This design was run with modified .lib files in place of the original ASAP7 PDK's. Gate delays, capacitances and power were changed (see the excerpt below), so these are not the results of the original ASAP7. The PDK's .lef, .gds and wire RC files are unchanged.

### src/rtl/key_mode_select.sv
// key_mode_select
//   Two-button front-end for the segment display. Each active-low, bouncy
//   button is synchronised (2 flops) and debounced independently. A clean
//   press (stable 1->0) advances the mode nibble (1..MODE_MAX, wrapping to 1)
//   or the speed nibble (0..SPEED_MAX, wrapping to 0). Presses of both keys
//   accepted on the same cycle load the defaults (mode 1, speed 0).
//
// Ports
//   clk          system clock
//   rst_n        synchronous active-low reset
//   key_mode_n   mode button, active-low, asynchronous
//   key_speed_n  speed button, active-low, asynchronous
//   value        {speed[3:0], mode[3:0]}, registered
//   mode_pulse   one-cycle strobe per accepted mode press
//   speed_pulse  one-cycle strobe per accepted speed press
module key_mode_select #(
  parameter int DEBOUNCE_CYCLES = 240000,
  parameter int MODE_MAX        = 3,
  parameter int SPEED_MAX       = 9
) (
  input  logic       clk,
  input  logic       rst_n,
  input  logic       key_mode_n,
  input  logic       key_speed_n,
  output logic [7:0] value,
  output logic       mode_pulse,
  output logic       speed_pulse
);

  localparam int              CW       = $clog2(DEBOUNCE_CYCLES + 1);
  localparam logic [CW-1:0]   CNT_LAST = CW'(DEBOUNCE_CYCLES - 1);
  localparam logic [3:0]      MODE_LIM  = 4'(MODE_MAX);
  localparam logic [3:0]      SPEED_LIM = 4'(SPEED_MAX);

  // Index 0 = mode key, index 1 = speed key.
  logic [1:0]    w_keys;
  logic [1:0]    r_sync1;
  logic [1:0]    r_sync2;
  logic [1:0]    r_stable;
  logic [CW-1:0] r_cnt [2];
  logic [1:0]    w_accept;
  logic [1:0]    w_press;

  logic [3:0]    r_mode;
  logic [3:0]    r_speed;
  logic          r_mode_pulse;
  logic          r_speed_pulse;

  assign w_keys = {key_speed_n, key_mode_n};

  // The level is accepted on the edge where it has already differed for
  // DEBOUNCE_CYCLES consecutive samples, i.e. the counter sits at its last
  // value and the level still differs.
  always_comb begin
    w_accept = '0;
    w_press  = '0;
    for (int unsigned i = 0; i < 2; i++) begin
      w_accept[i] = (r_sync2[i] != r_stable[i]) && (r_cnt[i] == CNT_LAST);
      w_press[i]  = w_accept[i] && r_stable[i];
    end
  end

  always_ff @(posedge clk) begin
    if (!rst_n) begin
      r_sync1  <= '1;
      r_sync2  <= '1;
      r_stable <= '1;
      for (int unsigned i = 0; i < 2; i++) r_cnt[i] <= '0;
    end else begin
      r_sync1 <= w_keys;
      r_sync2 <= r_sync1;
      for (int unsigned i = 0; i < 2; i++) begin
        if (r_sync2[i] == r_stable[i]) begin
          r_cnt[i] <= '0;
        end else if (w_accept[i]) begin
          r_stable[i] <= r_sync2[i];
          r_cnt[i]    <= '0;
        end else begin
          r_cnt[i] <= r_cnt[i] + 1'b1;
        end
      end
    end
  end

  always_ff @(posedge clk) begin
    if (!rst_n) begin
      r_mode        <= 4'd1;
      r_speed       <= '0;
      r_mode_pulse  <= 1'b0;
      r_speed_pulse <= 1'b0;
    end else begin
      r_mode_pulse  <= w_press[0];
      r_speed_pulse <= w_press[1];
      if (w_press[0] && w_press[1]) begin
        r_mode  <= 4'd1;
        r_speed <= '0;
      end else if (w_press[0]) begin
        r_mode <= (r_mode == MODE_LIM) ? 4'd1 : r_mode + 4'd1;
      end else if (w_press[1]) begin
        r_speed <= (r_speed == SPEED_LIM) ? 4'd0 : r_speed + 4'd1;
      end
    end
  end

  assign value       = {r_speed, r_mode};
  assign mode_pulse  = r_mode_pulse;
  assign speed_pulse = r_speed_pulse;

endmodule

### config.mk
export PLATFORM = asap7
export DESIGN_NAME = key_mode_select
export DESIGN_NICKNAME = d
export VERILOG_FILES = /design/src/rtl/key_mode_select.sv
export SDC_FILE = /design/constraint.sdc
export NUM_CORES = 1
export LEC_CHECK = 0
export BUFFER_PORTS_ARGS = -buffer_cell BUFx2_ASAP7_75t_R
export CAP_MARGIN = 20
export CELL_PAD_IN_SITES_DETAIL_PLACEMENT = 1
export CELL_PAD_IN_SITES_GLOBAL_PLACEMENT = 1
export CORE_MARGIN = 1.5
export CORE_UTILIZATION = 50
export CORNER = TC
export CTS_BUF_LIST = BUFx8_ASAP7_75t_R
export CTS_CLUSTER_SIZE = 40
export DETAILED_ROUTE_END_ITERATION = 10
export PLACE_DENSITY = 0.92
export SYNTH_ARGS = -nofsm -noshare
export SYNTH_HDL_FRONTEND = slang
export SYNTH_SLANG_ARGS = --single-unit
export TC_NLDM_LIB_FILES = /design/modified/asap7sc7p5t_AO_RVT_TT_nldm_211120.lib /design/modified/asap7sc7p5t_INVBUF_RVT_TT_nldm_220122.lib /design/modified/asap7sc7p5t_OA_RVT_TT_nldm_211120.lib /design/modified/asap7sc7p5t_SIMPLE_RVT_TT_nldm_211120.lib /design/modified/asap7sc7p5t_SEQ_RVT_TT_nldm_220123.lib
export TNS_END_PERCENT = 30
### constraint.sdc
# times in ps, capacitances in fF
create_clock -name clk -period 1020 [get_ports clk]
set_clock_uncertainty 10 [all_clocks]
set_input_delay 102 -clock clk [delete_from_list [all_inputs] [get_ports clk]]
set_output_delay 102 -clock clk [all_outputs]
set_load 3 [all_outputs]
### asap7_excerpts/config.mk
# Excerpt of asap7/config.mk
# The design's config.mk overrides what is set with ?=.
export DONT_USE_CELLS          = *x1p*_ASAP7* *xp*_ASAP7*
export DONT_USE_CELLS          += SDF* ICG*
export IO_PLACER_H             ?= M4
export IO_PLACER_V             ?= M5
export MIN_ROUTING_LAYER       ?= M2
export MIN_CLK_ROUTING_LAYER   ?= M4
export MAX_ROUTING_LAYER       ?= M7
### asap7_excerpts/tech.lef
# Excerpt of asap7/lef/asap7_tech_1x_201209.lef
LAYER M1
  TYPE ROUTING ;
  DIRECTION VERTICAL ;
  PITCH 0.036 ;
  WIDTH 0.018 ;
END M1
LAYER M2
  TYPE ROUTING ;
  DIRECTION HORIZONTAL ;
  WIDTH 0.018 ;
  PITCH 0.045 0.036 ;
END M2
LAYER M3
  TYPE ROUTING ;
  DIRECTION VERTICAL ;
  PITCH 0.036 ;
  WIDTH 0.018 ;
END M3
LAYER M4
  TYPE ROUTING ;
  DIRECTION HORIZONTAL ;
  PITCH 0.048 ;
  WIDTH 0.024 ;
END M4
LAYER M5
  TYPE ROUTING ;
  DIRECTION VERTICAL ;
  PITCH 0.048 ;
  WIDTH 0.024 ;
END M5
LAYER M6
  TYPE ROUTING ;
  DIRECTION HORIZONTAL ;
  PITCH 0.064 ;
  WIDTH 0.032 ;
END M6
LAYER M7
  TYPE ROUTING ;
  DIRECTION VERTICAL ;
  PITCH 0.064 ;
  WIDTH 0.032 ;
  TYPE ROUTING ;
  DIRECTION VERTICAL ;
END M7
# Excerpt of asap7/lef/asap7sc7p5t_28_R_1x_220121a.lef
SITE asap7sc7p5t
  CLASS CORE ;
  SIZE 0.054 BY 0.270 ;
END asap7sc7p5t
### asap7_excerpts/setRC.tcl
# Excerpt of asap7/setRC.tcl
# Resistance in kohm and capacitance in fF, per um of wire. Final timing uses extracted values instead.
set_layer_rc -layer M2 -resistance 4.62311E-02 -capacitance 1.84542E-01
set_layer_rc -layer M3 -resistance 3.63251E-02 -capacitance 1.53955E-01
set_layer_rc -layer M4 -resistance 2.03083E-02 -capacitance 1.89434E-01
set_layer_rc -layer M5 -resistance 1.93005E-02 -capacitance 1.71593E-01
set_layer_rc -layer M6 -resistance 1.18619E-02 -capacitance 1.76146E-01
set_layer_rc -layer M7 -resistance 1.25311E-02 -capacitance 1.47030E-01
set_wire_rc -signal -resistance 3.23151E-02 -capacitance 1.73323E-01
set_wire_rc -clock -resistance 5.13971E-02 -capacitance 1.44549E-01
### asap7_excerpts/modified/cells.lib
/* modified .lib: these are not the original PDK's values */
/* Excerpt of the modified library that the flow read. Cells: for some kinds of gate, the type with
   the most total area after synthesis. Some cells of the worst setup path after synthesis are
   included. Delay tables are given for some arcs of that path, cut to the rows and columns near its
   slews and loads. Where several tables fit an arc's edges, the slowest sets its delay; tables that
   set no delay on this path are left out. Further tables are examples, with their first few index
   points only. All files have the units and conditions of the first. Other cells, attributes and
   tables are omitted. */
/* /design/modified/asap7sc7p5t_AO_RVT_TT_nldm_211120.lib (modified) */
library (asap7sc7p5t_AO_RVT_TT_nldm_211120) {
  delay_model : table_lookup;
  capacitive_load_unit (1,ff);
  leakage_power_unit : "1pW";
  time_unit : "1ps";
  voltage_unit : "1V";
  nom_voltage : 0.7;
  lu_table_template (delay_template_7x7_x1) {
    variable_1 : input_net_transition;
    variable_2 : total_output_net_capacitance;
  }
  cell (AO21x1_ASAP7_75t_R) {
    area : 0.08748;
    leakage_power () {
      value : 52.1732;
    }
    pin (Y) {
      direction : output;
      function : "(A1 * A2) + (B)";
      timing () {
        related_pin : "A1";
        timing_sense : positive_unate;
        timing_type : combinational;
        cell_rise (delay_template_7x7_x1) {
          index_1 ("5, 10, 20");
          index_2 ("0.72, 1.44, 2.88");
          values ( \
            "19.5211, 23.3525, 30.3147", \
            "20.8182, 24.6478, 31.6036", \
            "23.2008, 27.0345, 34.0045" \
          );
        }
      }
    }
    pin (A1) {
      direction : input;
      capacitance : 0.522663;
    }
    pin (A2) {
      direction : input;
      capacitance : 0.535819;
    }
    pin (B) {
      direction : input;
      capacitance : 0.536493;
    }
  }
}
/* /design/modified/asap7sc7p5t_INVBUF_RVT_TT_nldm_220122.lib (modified) */
library (asap7sc7p5t_INVBUF_RVT_TT_nldm_211120) {
  lu_table_template (delay_template_7x7_x1) {
    variable_1 : input_net_transition;
    variable_2 : total_output_net_capacitance;
  }
  cell (BUFx2_ASAP7_75t_R) {
    area : 0.0729;
    leakage_power () {
      value : 70.9415;
    }
    pin (Y) {
      direction : output;
      function : "A";
      timing () {
        related_pin : "A";
        timing_sense : positive_unate;
        timing_type : combinational;
        cell_fall (delay_template_7x7_x1) {
          index_1 ("10, 20");
          index_2 ("2.88, 5.76");
          values ( \
            "29.0309, 35.6101", \
            "33.5239, 40.0194" \
          );
        }
      }
    }
    pin (A) {
      direction : input;
      capacitance : 0.491537;
    }
  }
  cell (INVx1_ASAP7_75t_R) {
    area : 0.04374;
    leakage_power () {
      value : 25.5794;
    }
    pin (Y) {
      direction : output;
      function : "!A";
      timing () {
        related_pin : "A";
        timing_sense : negative_unate;
        timing_type : combinational;
        cell_rise (delay_template_7x7_x1) {
          index_1 ("5, 10");
          index_2 ("0.72, 1.44, 2.88");
          values ( \
            "12.9854, 18.5015, 29.2819", \
            "16.3548, 21.8379, 32.5483" \
          );
        }
      }
    }
    pin (A) {
      direction : input;
      capacitance : 0.632327;
    }
  }
}
/* /design/modified/asap7sc7p5t_OA_RVT_TT_nldm_211120.lib (modified) */
library (asap7sc7p5t_OA_RVT_TT_nldm_211120) {
  lu_table_template (delay_template_7x7_x1) {
    variable_1 : input_net_transition;
    variable_2 : total_output_net_capacitance;
  }
  cell (OA31x2_ASAP7_75t_R) {
    area : 0.2187;
    leakage_power () {
      value : 108.94;
    }
    pin (Y) {
      direction : output;
      function : "(A1 * B1) + (A2 * B1) + (A3 * B1)";
      timing () {
        related_pin : "A1";
        timing_sense : positive_unate;
        timing_type : combinational;
        cell_rise (delay_template_7x7_x1) {
          index_1 ("5, 10, 20");
          index_2 ("1.44, 2.88");
          values ( \
            "32.703, 37.44", \
            "34.389, 39.117", \
            "38.0092, 42.7425" \
          );
        }
      }
    }
    pin (A1) {
      direction : input;
      capacitance : 0.678952;
    }
    pin (A2) {
      direction : input;
      capacitance : 0.682464;
    }
    pin (A3) {
      direction : input;
      capacitance : 0.819003;
    }
    pin (B1) {
      direction : input;
      capacitance : 0.386386;
    }
  }
}
/* /design/modified/asap7sc7p5t_SIMPLE_RVT_TT_nldm_211120.lib (modified) */
library (asap7sc7p5t_SIMPLE_RVT_TT_nldm_211120) {
  lu_table_template (delay_template_7x7_x1) {
    variable_1 : input_net_transition;
    variable_2 : total_output_net_capacitance;
  }
  power_lut_template (power_template_7x7_x1) {
    variable_1 : input_transition_time;
    variable_2 : total_output_net_capacitance;
  }
  cell (AND2x2_ASAP7_75t_R) {
    area : 0.08748;
    pin (Y) {
      direction : output;
      function : "(A * B)";
      timing () {
        related_pin : "B";
        timing_sense : positive_unate;
        timing_type : combinational;
        cell_rise (delay_template_7x7_x1) {
          index_1 ("10, 20");
          index_2 ("1.44, 2.88, 5.76");
          values ( \
            "30.0901, 35.2458, 44.2126", \
            "34.4488, 39.5665, 48.5599" \
          );
        }
      }
    }
    pin (A) {
      direction : input;
      capacitance : 0.497826;
    }
    pin (B) {
      direction : input;
      capacitance : 0.542112;
    }
  }
  cell (AND3x1_ASAP7_75t_R) {
    area : 0.08748;
    leakage_power () {
      value : 49.3724;
    }
    pin (Y) {
      direction : output;
      function : "(A * B * C)";
      internal_power () {
        related_pin : "C";
        rise_power (power_template_7x7_x1) {
          index_1 ("5, 10, 20");
          index_2 ("0.72, 1.44");
          values ( \
            "0.105765, 0.110378", \
            "0.102287, 0.106689", \
            "0.0971594, 0.101153" \
          );
        }
      }
    }
    pin (A) {
      direction : input;
      capacitance : 0.607448;
    }
    pin (B) {
      direction : input;
      capacitance : 0.569605;
    }
    pin (C) {
      direction : input;
      capacitance : 0.568859;
    }
  }
  cell (NAND2x1_ASAP7_75t_R) {
    area : 0.08748;
    leakage_power () {
      value : 52.9166;
    }
    pin (Y) {
      direction : output;
      function : "(!A) + (!B)";
      timing () {
        related_pin : "A";
        timing_sense : negative_unate;
        timing_type : combinational;
        cell_rise (delay_template_7x7_x1) {
          index_1 ("5, 10");
          index_2 ("0.72, 1.44");
          values ( \
            "11.1035, 14.2752", \
            "12.939, 16.2148" \
          );
        }
      }
      internal_power () {
        related_pin : "B";
        rise_power (power_template_7x7_x1) {
          index_1 ("5, 10");
          index_2 ("0.72, 1.44, 2.88");
          values ( \
            "0.302476, 0.314508, 0.324254", \
            "0.290577, 0.300004, 0.310908" \
          );
        }
      }
    }
    pin (A) {
      direction : input;
      capacitance : 0.891165;
    }
    pin (B) {
      direction : input;
      capacitance : 0.891298;
    }
  }
  cell (NOR3x1_ASAP7_75t_R) {
    area : 0.16038;
    leakage_power () {
      value : 32.7901;
    }
    pin (Y) {
      direction : output;
      function : "(!A * !B * !C)";
      timing () {
        related_pin : "A";
        timing_sense : negative_unate;
        timing_type : combinational;
        cell_rise (delay_template_7x7_x1) {
          index_1 ("5, 10");
          index_2 ("0.72, 1.44, 2.88");
          values ( \
            "12.4622, 16.5255, 24.4184", \
            "14.2937, 18.4698, 26.304" \
          );
        }
      }
    }
    pin (A) {
      direction : input;
      capacitance : 1.26321;
    }
    pin (B) {
      direction : input;
      capacitance : 1.22708;
    }
    pin (C) {
      direction : input;
      capacitance : 1.18579;
    }
  }
  cell (OR3x1_ASAP7_75t_R) {
    area : 0.08748;
    leakage_power () {
      value : 72.1141;
    }
    pin (Y) {
      direction : output;
      function : "(A) + (B) + (C)";
      timing () {
        related_pin : "A";
        timing_sense : positive_unate;
        timing_type : combinational;
        cell_fall (delay_template_7x7_x1) {
          index_1 ("10, 20, 40");
          index_2 ("2.88, 5.76, 11.52");
          values ( \
            "37.7544, 48.4682, 68.3474", \
            "40.723, 51.4444, 71.3586", \
            "46.5649, 57.2574, 77.2047" \
          );
        }
      }
    }
    pin (A) {
      direction : input;
      capacitance : 0.425886;
    }
    pin (B) {
      direction : input;
      capacitance : 0.398205;
    }
    pin (C) {
      direction : input;
      capacitance : 0.398411;
    }
  }
  cell (OR5x1_ASAP7_75t_R) {
    area : 0.11664;
    pin (Y) {
      direction : output;
      function : "(A) + (B) + (C) + (D) + (E)";
      timing () {
        related_pin : "A";
        timing_sense : positive_unate;
        timing_type : combinational;
        cell_fall (delay_template_7x7_x1) {
          index_1 ("40, 80");
          index_2 ("0.72, 1.44, 2.88");
          values ( \
            "46.8671, 51.4152, 58.9404", \
            "56.2408, 61.069, 68.7538" \
          );
        }
      }
      timing () {
        related_pin : "E";
        timing_sense : positive_unate;
        timing_type : combinational;
        cell_fall (delay_template_7x7_x1) {
          index_1 ("10, 20, 40");
          index_2 ("1.44, 2.88");
          values ( \
            "53.093, 60.6704", \
            "55.0585, 62.6296", \
            "58.4326, 65.993" \
          );
        }
      }
    }
    pin (A) {
      direction : input;
      capacitance : 0.371996;
    }
    pin (B) {
      direction : input;
      capacitance : 0.33816;
    }
    pin (C) {
      direction : input;
      capacitance : 0.336964;
    }
    pin (D) {
      direction : input;
      capacitance : 0.337418;
    }
    pin (E) {
      direction : input;
      capacitance : 0.36428;
    }
  }
  cell (XOR2x2_ASAP7_75t_R) {
    area : 0.16038;
    leakage_power () {
      value : 107.683;
    }
    pin (Y) {
      direction : output;
      function : "(A * !B) + (!A * B)";
      timing () {
        related_pin : "B";
        timing_sense : negative_unate;
        timing_type : combinational;
        when : "A";
        cell_rise (delay_template_7x7_x1) {
          index_1 ("10, 20, 40");
          index_2 ("1.44, 2.88");
          values ( \
            "51.4124, 57.0983", \
            "56.6091, 62.2942", \
            "65.4235, 71.2074" \
          );
        }
      }
    }
    pin (A) {
      direction : input;
      capacitance : 0.663003;
    }
    pin (B) {
      direction : input;
      capacitance : 0.699862;
    }
  }
}
/* /design/modified/asap7sc7p5t_SEQ_RVT_TT_nldm_220123.lib (modified) */
library (asap7sc7p5t_SEQ_RVT_TT_nldm_220123) {
  lu_table_template (delay_template_7x7) {
    variable_1 : input_net_transition;
    variable_2 : total_output_net_capacitance;
  }
  power_lut_template (passive_power_template_7x1) {
    variable_1 : input_transition_time;
  }
  cell (DFFHQNx1_ASAP7_75t_R) {
    area : 0.2916;
    leakage_power () {
      value : 163.113;
    }
    pin (QN) {
      direction : output;
      function : "IQN";
      timing () {
        related_pin : "CLK";
        timing_sense : non_unate;
        timing_type : rising_edge;
        cell_fall (delay_template_7x7) {
          index_1 ("5, 10");
          index_2 ("1.44, 2.88, 5.76");
          values ( \
            "76.9562, 89.5962, 108.484", \
            "79.5971, 92.2383, 111.127" \
          );
        }
      }
    }
    pin (CLK) {
      direction : input;
      capacitance : 0.408273;
      internal_power () {
        when : "(!D * !QN)";
        fall_power (passive_power_template_7x1) {
          index_1 ("5, 10");
          values ( \
            "0.797633, 0.792863" \
          );
        }
      }
    }
    pin (D) {
      direction : input;
      capacitance : 0.480587;
    }
    ff (IQN,IQNN) {
      clocked_on : "CLK";
      next_state : "!D";
    }
  }
}
Results with the modified .lib:
Word-level counts from Yosys, hierarchy flattened

Memories as Yosys holds them, arrays and structs flattened.
Index checks and enable logic that the tools add are counted.

Register bits after elaboration: 16
RAM bits: 36
Input port bits: 4
Output and inout bits: 10
Memories kept: 1

Add/sub/neg operators: 4
Equal/unequal tests: 8
Muxes and demuxes: 31
Bitwise logic cells: 10
Reductions and logical operators: 9

Memory list:

| name  | words | width | read ports | clocked after memory_dff | wr ports | line | RTL |
|---|---|---|---|---|---|---|---|
| r_cnt | 2     | 18    | 2          | 0                        | 2        | 40   | `logic [CW-1:0] r_cnt [2];` |

Operators by type and width:

| kind                    | count |
|---|---|
| $mux W18                | 6 |
| $add A18 B1 Y18 const B | 2 |
| $eq A18 B18 Y1 const B  | 2 |
| $mux W1                 | 23 |
| $add A4 B1 Y4 const B   | 2 |
| $mux W4                 | 2 |
| $or A1 B1 Y1            | 6 |
| $reduce_and A2 Y1       | 3 |
| $logic_and A1 B1 Y1     | 5 |
| $eq A4 B2 Y1 const B    | 1 |
| $eq A4 B4 Y1 const B    | 1 |
| $not A1 Y1              | 4 |
| $eq A1 B1 Y1            | 2 |
| $ne A1 B1 Y1            | 2 |
| $reduce_or A2 Y1        | 1 |

Depth between registers and ports, before layout

Depth in word-level cells: 8
Mapped depth: 7
Gate-level depth less buffers: 5

Least setup slack after synthesis

Ideal clock, no wire load.

Path type: flip-flop to flip-flop
Start point: mem r_cnt[0][0] (netlist name)
End point: mem r_cnt[0][16] (netlist name)
Library setup time: 30.9 ps
Arrival time: 360.3 ps
Data required time: 979.1 ps
Slack: 618.8 ps
Cell stages (with the launch flop): 7
Buffers on the path: 1
Cells stage by stage: DFFHQNx1 OR5x1 BUFx2 OR3x1 OR5x1 XOR2x2 AND2x2

RTL lines:

| element            | line |
|---|---|
| start: declaration | 40 |

Use of the excerpt's cells after synthesis

Cells by type:

| cell                          | count | area of all instances (µm²) |
|---|---|---|
| DFFHQNx1                      | 52    | 15.163 |
| AND3x1                        | 32    | 2.799 |
| NAND2x1                       | 26    | 2.274 |
| OR3x1                         | 19    | 1.662 |
| XOR2x2                        | 9     | 1.443 |
| AND2x2                        | 13    | 1.137 |
| OA31x2                        | 5     | 1.094 |
| INVx1                         | 22    | 0.962 |
| NOR3x1                        | 5     | 0.802 |
| BUFx2                         | 10    | 0.729 |
| OR5x1                         | 6     | 0.700 |
| AO21x1                        | 3     | 0.262 |
| types not in the excerpt (13) | 58    | 6.226 |
| total                         | 260   | 35.254 |

Slew, load and delay along the worst setup path after synthesis

Ideal clock, no wire load.

Path type: flip-flop to flip-flop
Clock arrival at the launching flip-flop: 0.0 ps

Arcs:

| cell     | arc     | transitions | input transition (ps) | fanout | load capacitance (fF) | cell delay (ps) | arrival at the output (ps) |
|---|---|---|---|---|---|---|---|
| DFFHQNx1 | CLK->QN | rise->fall  | 0.0                   | 5      | 2.79                  | 86.1            | 86.1 |
| OR5x1    | A->Y    | fall->fall  | 52.2                  | 1      | 0.49                  | 48.3            | 134.4 |
| BUFx2    | A->Y    | fall->fall  | 15.3                  | 8      | 4.81                  | 35.8            | 170.2 |
| OR3x1    | A->Y    | fall->fall  | 25.8                  | 6      | 2.99                  | 42.8            | 213.0 |
| OR5x1    | E->Y    | fall->fall  | 28.0                  | 4      | 2.38                  | 61.4            | 274.4 |
| XOR2x2   | B->Y    | fall->rise  | 29.7                  | 1      | 0.54                  | 57.3            | 331.7 |
| AND2x2   | B->Y    | rise->rise  | 14.3                  | 1      | 0.48                  | 28.6            | 360.3 |

Arrival time: 360.3 ps
Data required time: 979.1 ps
Slack: 618.8 ps

Results with the modified .lib:
==> results.txt <==
After the last flow step, the layout net total stands at 273. A synthesized cell averages 0.136 um2. The first global-routing pass estimated 952 um of wire. The number of setup buffers added after CTS is 0, and the net count of the mapped netlist is 264. Final total negative setup slack: 0 ps. The number of buffers and inverters on the critical path is 0. Wires add up to 572 um. Among the stages of the critical path, the cell type that occurs most often is OR5x1_ASAP7_75t_R. Counting the fill cells in the layout gives 466. The routed design could run at a clock period as short as 420 ps. The worst setup path is of the reg -> reg kind. From synthesis to final layout, the design area changed by 8.36%. TritonCTS built the clock tree.

Number of global-route vias before repair: 2154. The final cell count without fillers is 330, and the post-synthesis async set-or-reset flop share is 0. For this design, the slowest cell found on the critical path is DFFHQNx1_ASAP7_75t_R. The internal power of the cells came out at 103 uW.

The worst setup path is launched from a flip-flop. The congestion estimate from routability-driven global placement came to 0.531. The sequential group share of total power is 0.681, and the cell count after placement is 322. The die height works out to 11.4 um. Counting the buffers created by CTS gives 5. The post-layout instance area is 38.2 um2. The path category of the worst min-delay check was in -> reg.

Of all nets on the critical path, the largest fanout is 17. The tools report the arrival time of the worst setup path as 467 ps. In this run the power density over the cells is 3220 mW/mm2.

The effective utilization at floorplan is 0.520, and the count of antenna-violating nets left after detailed routing is 0. The post-place instance area is 37.1 um2. The run gives 18 as the largest net degree at the start of global routing. The tree is rooted in a BUFx8_ASAP7_75t_R. Summed over all nets, the switching power comes to 20.3 uW. The tool flagged a number of max-cap violations equal to 0.

CTS saw 52 sinks. The share of layout cells above drive strength 1 is 0.293. The tools report the length of routed M3 wiring as 282 um. The sequential share of the synthesized area was 0.430; the per-cell routed wire length was 1.73 um.

The logs give 15.2 um2 for the sequential cell area in the final layout and 1 for the yosys synthesis warning count. The portion of total power attributed to the clock network was 0.304. The flow ran to the end, and the final reports show no timing, DRC or antenna violations. Buffers placed on the I/O ports in this run total 13.

The logs give 0 for the max-slew violation count and 0 for the count of hold buffers inserted by post-cts repair. Among cell families on the critical path, the largest total delay comes from simple AND/OR/NAND/NOR gates. After synthesis the cells add up to 35.3 um2.

The highest layer touched by signal routing is M5. By area the synthesized netlist is led by DFFHQNx1_ASAP7_75t_R, AND3x1_ASAP7_75t_R, NAND2x1_ASAP7_75t_R, OR3x1_ASAP7_75t_R, XOR2x2_ASAP7_75t_R. The analysis attributes to cell leakage a power of 20.6 nW. The category of the worst setup path capture point is a flip-flop.

The worst hold path was traced through 2 stages. The startpoint identified for the worst hold timing path is key_mode_n. The overall die area was 130 um2. Clock latency on the worst-skew pair, taken at its later pin, is 62 ps. For this run, the top clock speed supported by timing is 2380 MHz. The post-route clock period utilization is 0.412. The switching power share of the total is 0.165.

Headroom to the max-slew limit: 0.679. The first-pass iteration count of the detailed router came out at 3. The total of endpoints with negative setup slack in the final report came out at 0. The number of cells upsized or downsized after cts is 0. Post-detailed-route via-to-cell ratio: 6.74. The final route contains 2223 vias. The detailed router put a total of 258 um of wire on M2. The synthesized design contains 52 register bits.

The die is 11.4 um wide. The antenna diode count is 0, and the slew at the pin closest to its max-slew limit is 103 ps. On the worst path, the slowest cell contributes a delay of 100 ps.

Synthesis handed over a netlist of 260 instances. The endpoint identified for the worst register-to-register timing path is r_cnt[1][17]$_SDFF_PN0_. In this run the deepest clock path goes through 2 buffers.

The count of final hold-check violations was 0. The run gives 112 as the iteration-0 DRC count of the detailed router. Setup repair after global routing left no endpoint under its margin. The path with the worst hold slack has its endpoint at r_sync1[0]$_SDFF_PN1_.

The sum of overflow across all layers after global routing is 0, and the worst supply voltage drop on vdd is 0.992 mV. The combinational fraction of design power was 0.015; the clock-pin slew on the worst setup and hold paths was 23 ps. For this run, design rule violations remaining after detail routing come to 0. Proportion of netlist area held by the largest area contributor: 0.430. The tools report the total routing usage reported by global routing as 0.0565. The signal on the critical path passes through OR5x1 > OR5x1 > OR3x1 > AND3x2 > AND2x2. The initialized floorplan defines 30 standard-cell rows. Detailed routing placed a total of 20 um of wire on M4.

Power comes to 123 uW. The number of top-level pins is 14. In the synthesized netlist the dominant register cell turns out to be DFFHQNx1_ASAP7_75t_R. The total area inside the core boundary comes to 67.8 um2.

The maximum level of the CTS H-tree is 2, and the data required time at the worst endpoint is 1067 ps. The number of distinct library cell variants in the gate-level netlist after synthesis came out at 25. The tools report the start of the worst register-to-register path as r_cnt[1][0]$_SDFF_PN0_. The placed wire-length estimate was 391 um.

Counting cells, the worst reg-to-reg path comes to 5. DFFHQNx1_ASAP7_75t_R takes more of the synthesized area than any other cell. The setup check on the worst reg-to-reg path leaves a slack of 600 ps. The tools report the area used by multi-input combinational logic as 18.3 um2.
## layout make-up
cell class	instances	share of cell area
timing repair buffer	13	0.0248
clock buffer	5	0.0229
sequential	52	0.397
inverter	22	0.0252
tap	60	0.0458
multi-input combinational	175	0.478
clock inverter	3	0.00649
## state kept, by name, summed over array words and instances (netlist names)
register	count
r_mode	4
r_speed	4
speed_pulse	1
r_stable	2
r_sync1	2
mode_pulse	1
r_sync2	2
r_cnt	36
## routing by layer
metal	vias to the layer above	track usage
M2	1243	0.131
M7	-	0
M5	0	0.0128
M6	0	0
M4	11	0.0190
M3	52	0.110
M1	917	-
## Yosys cell counts, drive strengths merged, types with 6 or more instances
| master | count |
|---|---|
| OR4 | 10 |
| OA21 | 7 |
| AND2 | 13 |
| DFFHQN | 52 |
| BUF | 11 |
| OR2 | 14 |
| OR5 | 6 |
| NAND2 | 26 |
| OAI21 | 8 |
| OR3 | 19 |
| INV | 22 |
| OA211 | 7 |
| XOR2 | 9 |
| AND3 | 33 |
## worst max path at each step
stage               depth (start not counted)                    from  slack [ps]                       to
finish                                      5  r_cnt[1][0]$_SDFF_PN0_         600  r_cnt[1][17]$_SDFF_PN0_
global route                                5  r_cnt[1][0]$_SDFF_PN0_         588  r_cnt[1][17]$_SDFF_PN0_
CTS                                         5  r_cnt[1][0]$_SDFF_PN0_         603  r_cnt[1][17]$_SDFF_PN0_
detailed placement                          5  r_cnt[0][0]$_SDFF_PN0_         610  r_cnt[0][16]$_SDFF_PN0_
global placement                            5  r_cnt[1][0]$_SDFF_PN0_         616  r_cnt[1][17]$_SDFF_PN0_
floorplan                                   6  r_cnt[0][0]$_SDFF_PN0_         619  r_cnt[0][16]$_SDFF_PN0_
## placed cells by master, fill, tap and decap left out
cell and count:
DFFHQNx1_ASAP7_75t_R 52, AND3x1_ASAP7_75t_R 32, NAND2x1_ASAP7_75t_R 26, INVx1_ASAP7_75t_R 22, OR3x1_ASAP7_75t_R 19, OR2x2_ASAP7_75t_R 14, AND2x2_ASAP7_75t_R 13, BUFx2_ASAP7_75t_R 13
OR4x1_ASAP7_75t_R 10, XOR2x2_ASAP7_75t_R 9, OAI21x1_ASAP7_75t_R 8, OA211x2_ASAP7_75t_R 7, OA21x2_ASAP7_75t_R 7, OR5x1_ASAP7_75t_R 6, NOR3x1_ASAP7_75t_R 5, OA31x2_ASAP7_75t_R 5
BUFx8_ASAP7_75t_R 5, AO21x1_ASAP7_75t_R 3, AND5x1_ASAP7_75t_R 3, XNOR2x2_ASAP7_75t_R 2, NOR2x1_ASAP7_75t_R 2, AOI211x1_ASAP7_75t_R 1, AND4x1_ASAP7_75t_R 1, AND3x2_ASAP7_75t_R 1
AO221x1_ASAP7_75t_R 1, INVx4_ASAP7_75t_R 1, INVx5_ASAP7_75t_R 1, INVx2_ASAP7_75t_R 1
## through the flow
stage	setup WS [ps]	util	hold slack [ps]
after floorplan	619	-	55.7
after global placement	616	0.547	55.9
after detailed placement	610	0.547	56.6
after CTS	603	0.563	46.4
after global routing	588	0.563	44.1
final	600	0.563	46.6
## kinds of logic after synthesis
family          count (synthesis)  synth area share
xor+xnor                       11            0.0500
flops                          52             0.430
buf+inv                        33            0.0521
simple gates                  132             0.350
compound gates                 32             0.117
## power by group through the flow
| stage | combinational, mW | clock (mW) | sequential, mW |
|---|---|---|---|
| after CTS | 0.00184 | 0.0378 | 0.0838 |
| after detailed placement | 0.00182 | 0 | 0.0874 |
| after global placement | 0.00181 | 0 | 0.0874 |
| final | 0.00183 | 0.0375 | 0.0838 |
| after global routing | 0.00191 | 0.0399 | 0.0838 |
| after floorplan | 0.00166 | 0 | 0.0874 |
Note: power is estimated with default switching activity, not from simulation.
